--- config.mk ---
export PLATFORM = ihp-sg13g2
export DESIGN_NAME = mutex_req_ctrl
export DESIGN_NICKNAME = d
export VERILOG_FILES = /design/src/rtl/mutex_req_ctrl.sv
export SDC_FILE = /design/constraint.sdc
export NUM_CORES = 1
export LEC_CHECK = 0
export BUFFER_PORTS_ARGS = -buffer_cell sg13g2_buf_2
export CAP_MARGIN = 10
export CORE_AREA = 18 18 81 84
export CTS_BUF_LIST = sg13g2_buf_16
export DETAILED_ROUTE_END_ITERATION = 12
export DIE_AREA = 0 0 99 102
export REMOVE_ABC_BUFFERS = 1
export SLEW_MARGIN = 5
export SYNTH_ARGS = -nofsm -noshare
export SYNTH_HDL_FRONTEND = slang
export SYNTH_SLANG_ARGS = --single-unit
--- constraint.sdc ---
create_clock -name clk -period 1.1 [get_ports clk]
set_clock_uncertainty 0.2 [all_clocks]
set_input_delay 0.22 -clock clk [delete_from_list [all_inputs] [get_ports clk]]
set_output_delay 0.22 -clock clk [all_outputs]
set_load 0.01 [all_outputs]
--- src/rtl/mutex_req_ctrl.sv ---
// mutex_req_ctrl
// Clocked request/grant controller wrapped around a two-input asynchronous
// mutex element. Each channel registers its client request onto the mutex
// R input, synchronises the mutex A output into clk, and runs a 4-phase
// return-to-zero handshake toward its client. Both synchronised grants
// being high together latches a sticky violation flag.
//
// Optional build macro: MUTEX_REQ_CTRL_TIMEOUT_EN
//   defined   : per-channel hold counter; a grant held for HOLD_MAX cycles
//               is force-released and the client must drop its request
//               before it can request again.
//   undefined : no counter, grants are held indefinitely, timeout outputs
//               are tied low.

// ---------------------------------------------------------------------------
// mutex_req_chan: one request/grant channel
//
//   state        | meaning
//   -------------+---------------------------------------------------------
//   ST_IDLE      | R=0 gnt=0, waiting for the client request
//   ST_REQ       | R=1, waiting for the synchronised mutex grant
//   ST_GRANT     | R=1 gnt=1, client owns the resource
//   ST_RELEASE   | R=0 gnt=0, waiting for the synchronised grant to fall
//   ST_WAIT_DROP | R=0 gnt=0, after a forced release, waiting for req=0
// ---------------------------------------------------------------------------
module mutex_req_chan #(
    parameter int SYNC_STAGES = 2
`ifdef MUTEX_REQ_CTRL_TIMEOUT_EN
    ,
    parameter int HOLD_MAX    = 64,
    parameter int CNT_W       = 8
`endif
) (
    input  logic clk,
    input  logic rst,
    input  logic req_i,
    input  logic a_i,
    output logic r_o,
    output logic gnt_o,
    output logic a_sync_o,
    output logic timeout_o
);

    typedef enum logic [2:0] {
        ST_IDLE      = 3'd0,
        ST_REQ       = 3'd1,
        ST_GRANT     = 3'd2,
        ST_RELEASE   = 3'd3,
        ST_WAIT_DROP = 3'd4
    } state_t;

    state_t                 state_q;
    state_t                 state_d;
    logic [SYNC_STAGES-1:0] sync_q;
    logic [SYNC_STAGES-1:0] sync_d;
    logic                   a_sync;
    logic                   hold_expired;
    logic                   tmo_rel;

    // Grant synchroniser: shift the asynchronous mutex grant into clk.
    always_comb begin
        sync_d = {sync_q[SYNC_STAGES-2:0], a_i};
    end

    assign a_sync = sync_q[SYNC_STAGES-1];

`ifdef MUTEX_REQ_CTRL_TIMEOUT_EN
    logic [CNT_W-1:0] cnt_q;
    logic [CNT_W-1:0] cnt_d;
    logic             tmo_rel_q;
    logic             tmo_rel_d;
    logic             timeout_q;
    logic             timeout_d;

    // Hold counter: zero outside GRANT, so the first GRANT cycle sees 0.
    always_comb begin
        cnt_d = '0;
        if (state_q == ST_GRANT) begin
            cnt_d = cnt_q + CNT_W'(1);
        end
    end

    // The HOLD_MAX-th GRANT cycle is the one where the count reads HOLD_MAX-1.
    assign hold_expired = (cnt_q == CNT_W'(HOLD_MAX - 1));

    // Forced release: one-cycle pulse aligned with the first RELEASE cycle;
    // the cause is remembered for the whole RELEASE stay so the exit can
    // route through WAIT_DROP.
    always_comb begin
        timeout_d = (state_q == ST_GRANT) && req_i && hold_expired;
        tmo_rel_d = 1'b0;
        if (timeout_d) begin
            tmo_rel_d = 1'b1;
        end else if (state_q == ST_RELEASE) begin
            tmo_rel_d = tmo_rel_q;
        end
    end

    // Timeout-path registers.
    always_ff @(posedge clk) begin
        if (rst) begin
            cnt_q     <= '0;
            tmo_rel_q <= 1'b0;
            timeout_q <= 1'b0;
        end else begin
            cnt_q     <= cnt_d;
            tmo_rel_q <= tmo_rel_d;
            timeout_q <= timeout_d;
        end
    end

    assign tmo_rel   = tmo_rel_q;
    assign timeout_o = timeout_q;
`else
    assign hold_expired = 1'b0;
    assign tmo_rel      = 1'b0;
    assign timeout_o    = 1'b0;
`endif

    // Next-state logic. A request dropped in REQ is not aborted: the mutex
    // may already have granted, so the channel takes the grant and then
    // releases it rather than leaving a grant orphaned.
    always_comb begin
        state_d = state_q;
        case (state_q)
            ST_IDLE: begin
                if (req_i) begin
                    state_d = ST_REQ;
                end
            end
            ST_REQ: begin
                if (a_sync) begin
                    state_d = ST_GRANT;
                end
            end
            ST_GRANT: begin
                if (!req_i || hold_expired) begin
                    state_d = ST_RELEASE;
                end
            end
            ST_RELEASE: begin
                if (!a_sync) begin
                    state_d = (tmo_rel && req_i) ? ST_WAIT_DROP : ST_IDLE;
                end
            end
            ST_WAIT_DROP: begin
                if (!req_i) begin
                    state_d = ST_IDLE;
                end
            end
            default: begin
                state_d = ST_IDLE;
            end
        endcase
    end

    // State and synchroniser registers.
    always_ff @(posedge clk) begin
        if (rst) begin
            state_q <= ST_IDLE;
            sync_q  <= '0;
        end else begin
            state_q <= state_d;
            sync_q  <= sync_d;
        end
    end

    // Moore outputs decoded from registered state only.
    assign r_o      = (state_q == ST_REQ) || (state_q == ST_GRANT);
    assign gnt_o    = (state_q == ST_GRANT);
    assign a_sync_o = a_sync;

    // Sanity properties on the channel.
    a_gnt_has_r : assert property (@(posedge clk) disable iff (rst)
        gnt_o |-> r_o);
    a_tmo_pulse : assert property (@(posedge clk) disable iff (rst)
        timeout_o |=> !timeout_o);

endmodule

// ---------------------------------------------------------------------------
// mutex_req_ctrl: two independent channels plus the violation flag
// ---------------------------------------------------------------------------
module mutex_req_ctrl #(
    parameter int SYNC_STAGES = 2,
    parameter int HOLD_MAX    = 64,
    parameter int CNT_W       = 8
) (
    input  logic clk,
    input  logic rst,
    input  logic req1_i,
    input  logic req2_i,
    output logic gnt1_o,
    output logic gnt2_o,
    output logic R1,
    output logic R2,
    input  logic A1,
    input  logic A2,
    output logic err_o,
    output logic timeout1_o,
    output logic timeout2_o
);

    // Reject parameter sets the synchroniser or hold counter cannot support.
    if (SYNC_STAGES < 2 || HOLD_MAX < 2 || (2 ** CNT_W) <= HOLD_MAX) begin : g_param_check
        $error("mutex_req_ctrl: illegal SYNC_STAGES/HOLD_MAX/CNT_W combination");
    end

    logic a1_sync;
    logic a2_sync;
    logic err_q;
    logic err_d;

    mutex_req_chan #(
        .SYNC_STAGES (SYNC_STAGES)
`ifdef MUTEX_REQ_CTRL_TIMEOUT_EN
        ,
        .HOLD_MAX    (HOLD_MAX),
        .CNT_W       (CNT_W)
`endif
    ) u_chan1 (
        .clk       (clk),
        .rst       (rst),
        .req_i     (req1_i),
        .a_i       (A1),
        .r_o       (R1),
        .gnt_o     (gnt1_o),
        .a_sync_o  (a1_sync),
        .timeout_o (timeout1_o)
    );

    mutex_req_chan #(
        .SYNC_STAGES (SYNC_STAGES)
`ifdef MUTEX_REQ_CTRL_TIMEOUT_EN
        ,
        .HOLD_MAX    (HOLD_MAX),
        .CNT_W       (CNT_W)
`endif
    ) u_chan2 (
        .clk       (clk),
        .rst       (rst),
        .req_i     (req2_i),
        .a_i       (A2),
        .r_o       (R2),
        .gnt_o     (gnt2_o),
        .a_sync_o  (a2_sync),
        .timeout_o (timeout2_o)
    );

    // Sticky violation: both synchronised grants high in the same cycle.
    always_comb begin
        err_d = err_q | (a1_sync & a2_sync);
    end

    // Violation flag register; only reset clears it.
    always_ff @(posedge clk) begin
        if (rst) begin
            err_q <= 1'b0;
        end else begin
            err_q <= err_d;
        end
    end

    assign err_o = err_q;

endmodule

### After elaboration in Yosys (flattened, before gate mapping)

Index checks and enable logic that the tools add are counted.

* register bits: 11
* input port bits: 6
* output and inout bits: 7

* eq/ne operators: 18
* mux-type cells: 12
* bitwise gates (word level): 2
* reduce and logical (&&, ||, !) cells: 6

Operator list (number)
* 3-bit 2-to-1 mux: 10
* 3-bit one-hot mux with 5 select lines: 2
* 2-bit inequality test, second input constant: 8
* 3-bit by 2-bit == test with 1-bit output, second input constant: 4
* 5-bit AND reduction: 2
* 3-bit by 1-bit == test with 1-bit output, second input constant: 2
* 3-bit == test, second input constant: 2
* 3-bit zero test: 2
* 2-bit by 1-bit inequality test with 1-bit output, second input constant: 2
* 1-bit logical OR: 2
* 1-bit AND: 1
* 1-bit bitwise OR: 1

### Logic depth before layout (Yosys ltp)

Gate-level depths: netlist of the first run.

* word-level depth: 3
* gate-level depth with buffers: 3
* mapped depth without buffers: 3

### By module

From an unflattened synthesis of the first run, not the netlist that was laid out.

* cell total of the unflattened synthesis: 40
* area total of the unflattened synthesis: 753.0 µm²

Modules (own cells, without submodules)
* mutex_req_chan: instances 2, cells each 18, area an instance 335.7 µm², sequential area each 196.0 µm²
* mutex_req_ctrl: instances 1, cells each 4, area an instance 81.6 µm², sequential area each 49.0 µm²

### Least setup slack after synthesis of the first run

No wires, ideal clock.

* kind: register -> register
* from: register u_chan2.state_q[0]
* to: register u_chan2.state_q[0]
* setup time: 0.122 ns
* arrival time: 0.483 ns
* path slack: 0.296 ns
* stages on the path, launching flop included: 4
* buffers on the path: 0
* period minus slack after synthesis: 0.804 ns
* cells stage by stage: dfrbpq_1 -> nor2_2 -> a21oi_2 -> mux2_1

* longest elaborated chain between the ends: 3
* elaborated cells between the ends (all ways): 12
* those cells by class: eq/ne: 9; mux: 1; reduce/logical: 2

RTL lines
* start: declaration: line 52 `state_t state_q;`
* start signal: assignment: line 163 `state_q <= state_d;`
* 3-bit by 1-bit == test with 1-bit output, or another cell as far along: line 125 `case (state_q)`
* 2-bit by 1-bit inequality test with 1-bit output (no line) or 2-bit inequality test (tied branches)
* 5-bit AND reduction (no line)

Parallel ways exist; a longest one is shown, timed or not.
A chain may end at the register's enable or synchronous reset.

### Worst setup path in the final report of the first run

* from: register u_chan1.state_q[0]
* to: output R1

* longest elaborated chain between the ends: 2
* elaborated cells between the ends (all ways): 3
* those cells by class: eq/ne: 2; reduce/logical: 1

RTL lines
* start: declaration: line 52
* start signal: assignment: line 163
* 3-bit by 1-bit == test with 1-bit output or 3-bit by 2-bit == test with 1-bit output (tied branches): line 169 `assign r_o = (state_q == ST_REQ) || (state_q == ST_GRANT);`
* 1-bit logical OR *: line 169
* end: declaration: line 195 `output logic R1,`

Mark *: on every way between the ends. The rest lies on a longest branch, timed or not.

==> qor.yml, run 1 <==
core_mm2: 0.004010
setup_tns_ps: 0
place_hpwl_um: 895.6
tightest_slew_ps: 125.0
layout-drive-gt1-share_pct: 28.81
hold_buffers: 0
startpoint_type: "flop"
die-height_um: 102
hold_path.class: "in -> reg"
arrival_ps: 590
cp_num_buf_inv: 1
antenna_found_initial: 0
antenna_left: 0
r2r_end: "u_chan1.state_q[0]"
max_cap_violations: 0
start_util_pct: 18.37
critical_path_depth: 2
rsz0062_at_grt: "no"
crit_start: "u_chan1.state_q[0]"
portBuffers: 10
rows: 17
syn_to_final_growth_pct: 37.44
metal4_length_um: 0
drv_fanout: 0
cts_tree: "done"
p_per_area_mw_per_mm2: 1010
drt_iter0_drc: 3
worstSetupPathType: "reg -> out"
setup_viol: 0
die_x_um: 99
path_cells: "xor2_1 -> buf_2"
hold_start: "A2"
clock_latency_ps: 120
wl_per_cell_um: 18.81
fin_nets: 66
numCtsBuffers: 3
ys_ff_latch: 9
grt_usage_pct: 1.909
postCtsSetupBuffers: 0
slew_headroom_pct: 95.02
well_tap_count: 0
dr.pass1.iters: 2
wl_metal2_um: 542
final_cell_mix: "buf_2 (10), dfrbpq_1 (9), tiehi (9)"
cp-end-kind: "output pin"
cts_max_path_buffers: 2
r2r_setup_slack_ps: 240
hold_violations: 0
antenna_cells: 0
h-tree-depth: 1
p_leak_nw: 192.1
path_max_fanout: 5
timing.fmax_mhz: 987.9
crit_path_end: "R1"
gp_congestion: 0.4623
boundaryPins: 13
wl_um: 1110
clk_pin_slew_ps: 20
final_common_cell: "buf_2"
dieArea_mm2: 0.01010
min_period_ps: 1012
syn_avg_cell_area_um2: 19.39
slowest_stage: "dfrbpq_1"
cpLargestDelayFamily: "flip-flops"
cp_slowest_stage_delay_ps: 240
grt_pass1_vias: 298
yosys_warnings: 1
rr_startpoint: "u_chan1.state_q[0]"
r2r_cells: 3
fin_ws_ps: 87.74
syn_inst: 38
grt-ovfl-total: 0
drv_slew: 0
cts_root_buf: "buf_16"
required_ps: 680
cts_resized: 0
yosysUniqueCellTypes: 12
cts_sinks: 9
ir_worst_vdd_uv: 6478
grt_pass1_wl_um: 1828
outcome: "completed"
drc_errors: 0
grt_max_degree: 9
vias_per_cell: 4.237
metal3WireLength_um: 568
finalCritPeriodShare_pct: 92.02
seq_area_frac_synth_pct: 59.85
vias: 250
pre_cts_ws_ps: 215.2
syn_area_um2: 736.6
-- metal layers --
metal	vias up	global-route usage (%)	share of wire, %
Metal1	156	-	-
Metal2	94	3.902	49
Metal3	0	3.716	51
Metal4	0	0	0
Metal5	-	0	0
-- cell usage after synthesis --
| cell type | instances | share of area [%] |
|---|---|---|
| mux2_1 | 2 | 4.9 |
| tiehi | 1 | 0.99 |
| a21oi_2 | 2 | 3.9 |
| buf_4 | 1 | 2.0 |
| xor2_1 | 2 | 3.9 |
| tielo | 1 | 0.99 |
| buf_1 | 2 | 2.0 |
| nor2_1 | 5 | 4.9 |
| dfrbpq_1 | 9 | 60 |
| nor2_2 | 2 | 3.0 |
| nor2b_1 | 8 | 9.9 |
| a21oi_1 | 3 | 3.7 |
-- final cells by class --
class                   count  area [um2]
tie cells                  11       79.83
repair buffers             11       97.98
flip-flops and latches      9       440.9
clock buffers               3       136.1
clock inverters             1       5.443
multi-input cells          24       252.2
fillers                   285        2997
-- sequential cells by signal, summed over array words and instances, names as in the netlist --
name             flops
u_chan1.state_q      2
err_o                1
u_chan2.state_q      2
u_chan1.sync_q       2
u_chan2.sync_q       2
-- report_power, final --
part	internal (mW)	switching (mW)
registers	0.461	0.00954
clock network	0.399	0.106
logic	0.0254	0.0216
-- worst min-delay path by stage --
stage                                    to  slack [ps]  cells past startpoint
after floorplan           u_chan1.sync_q[1]          40                      1
after global routing      u_chan2.sync_q[0]          50                      2
after global placement    u_chan2.sync_q[1]          50                      1
final                     u_chan2.sync_q[0]          50                      2
after detailed placement  u_chan1.sync_q[1]          50                      1
after CTS                 u_chan2.sync_q[0]          50                      2
-- per-stage QoR --
step | power (mW) | cells | utilization, % | hold WS [ps] | instance area, um2
4_1_cts | 1.032 | 59 | 25.25 | 45.79 | 1012
5_1_grt | 1.052 | 59 | 25.25 | 45.90 | 1012
3_5_place_dp | 0.5204 | 55 | 21.72 | 49.93 | 870.9
2_1_floorplan | 0.4988 | 44 | - | 43.16 | 772.9
3_3_place_gp | 0.5185 | 55 | 21.72 | 48.53 | 870.9
6_report | 1.022 | 59 | 25.25 | 52.06 | 1012
-- cells by family after synthesis --
kind of cell,count (synthesis),share of synthesized area [%]
xor gates and xnor gates,2,3.941
buffers and inverters,3,3.941
other,2,1.970
muxes,2,4.926
and+or+nand+nor,15,17.73
AOI/OAI and AO/OA,5,7.635
DFF,9,59.85
No activity file was read; power rests on OpenSTA's default activity.
==> inputs of run 2 (changes only) <==
--- a/config.mk
+++ b/config.mk
@@ -11,6 +11,7 @@
 export CTS_BUF_LIST = sg13g2_buf_16
 export DETAILED_ROUTE_END_ITERATION = 12
 export DIE_AREA = 0 0 99 102
+export MAX_ROUTING_LAYER = Metal4
 export REMOVE_ABC_BUFFERS = 1
 export SLEW_MARGIN = 5
 export SYNTH_ARGS = -nofsm -noshare
==> qor.yml, run 2 (synthesis results as in run 1) <==
h-tree-depth: 1
grt_pass1_wl_um: 1828
cts_max_path_buffers: 2
drc_errors: 0
timing.fmax_mhz: 989.0
place_hpwl_um: 895.6
hold_start: "A2"
p_leak_nw: 192.1
antenna_left: 0
dr.pass1.iters: 2
well_tap_count: 0
dpl-instance-area_um2: 870.9
postCtsSetupBuffers: 0
critical_path_depth: 2
clkPwrFrac_pct: 49.4
min_period_ps: 1011
core_mm2: 0.004010
p_per_area_mw_per_mm2: 1010
required_ps: 680
fin_nets: 66
hold_violations: 0
gp_congestion: 0.5697
max_cap_violations: 0
cts_resized: 0
grt_pass1_vias: 299
setup_viol: 0
vias_per_cell: 4.254
grt_usage_pct: 2.635
tightest_slew_ps: 123.8
clock_latency_ps: 120
startpoint_type: "flop"
die-height_um: 102
crit_start: "u_chan1.state_q[0]"
worstSetupPathType: "reg -> out"
final_common_cell: "buf_2"
clk_pin_slew_ps: 20
p_int_mw: 0.8848
wl_um: 1127
cts_root_buf: "buf_16"
slew_headroom_pct: 95.06
final_cell_mix: "buf_2 (10), dfrbpq_1 (9), tiehi (9)"
finalCritPeriodShare_pct: 91.92
cp-end-kind: "output pin"
antenna_found_initial: 0
ir_worst_vdd_uv: 6481
setup_tns_ps: 0
final_area_mm2: 0.001012
hold_depth: 2
path_max_fanout: 5
dieArea_mm2: 0.01010
swShare_pct: 13.44
syn_to_final_growth_pct: 37.44
portBuffers: 10
rsz0062_at_grt: "no"
outcome: "completed"
hold_path.class: "in -> reg"
drt_iter0_drc: 3
cpLargestDelayFamily: "flip-flops"
drv_slew: 0
hold_slack_ps: 51.92
cts_tree: "done"
numCtsBuffers: 3
die_x_um: 99
antenna_cells: 0
layout-drive-gt1-share_pct: 28.81
arrival_ps: 590
drv_fanout: 0
grt_max_degree: 9
r2r_cells: 3
path_cells: "xor2_1 -> buf_2"
slowest_stage: "dfrbpq_1"
wl_per_cell_um: 19.10
combPwrFrac_pct: 4.6
vias: 251
hold_buffers: 0
boundaryPins: 13
cp_slowest_stage_delay_ps: 240
cts_sinks: 9
start_util_pct: 18.37
seqPwrFrac_pct: 46.0
rr_startpoint: "u_chan1.state_q[0]"
fin_ws_ps: 88.92
p_sw_mw: 0.1374
cp_num_buf_inv: 1
grt-ovfl-total: 0
pre_cts_ws_ps: 215.2
power_mw: 1.022
rows: 17
[run 2: per-layer routing]
metal | track usage, % | vias up | wire length [um]
Metal1 | - | 156 | -
Metal2 | 3.808 | 93 | 541
Metal3 | 3.790 | 2 | 576
Metal4 | 0 | 0 | 8
Metal5 | - | - | 0
[run 2: worst paths after layout]
path,end,slack [ps]
worst min-delay path,u_chan2.sync_q[0],50
worst min register to register,u_chan1.sync_q[1],50
worst max-delay path,R1,90
worst max register to register,u_chan1.state_q[0],250
[run 2: through the flow]
| step | instances | util, % |
|---|---|---|
| CTS | 59 | 25.25 |
| global route | 59 | 25.25 |
| global placement | 55 | 21.72 |
| detailed placement | 55 | 21.72 |
| finish | 59 | 25.25 |
| floorplan | 44 | - |
[run 2: area by class of cell]
cell class              instances  area, um2
fillers                       285       2997
repair buffers                 11      97.98
tie cells                      11      79.83
multi-input cells              24      252.2
clock buffers                   3      136.1
clock inverters                 1      5.443
flip-flops and latches          9      440.9
[run 2: worst reg2reg max path, stage by stage, from the launching register on]
cell and delay, ps:
dfrbpq_1 240, nor2_2 70, a21oi_2 70, mux2_1 160
[run 2: power groups by stage]
| stage | registers, mW | logic (mW) | clock network (mW) |
|---|---|---|---|
| after floorplan | 0.471 | 0.0277 | 0 |
| after global placement | 0.472 | 0.0463 | 0 |
| after detailed placement | 0.473 | 0.0472 | 0 |
| after CTS | 0.471 | 0.0477 | 0.513 |
| after global routing | 0.472 | 0.0534 | 0.527 |
| final | 0.470 | 0.0469 | 0.505 |
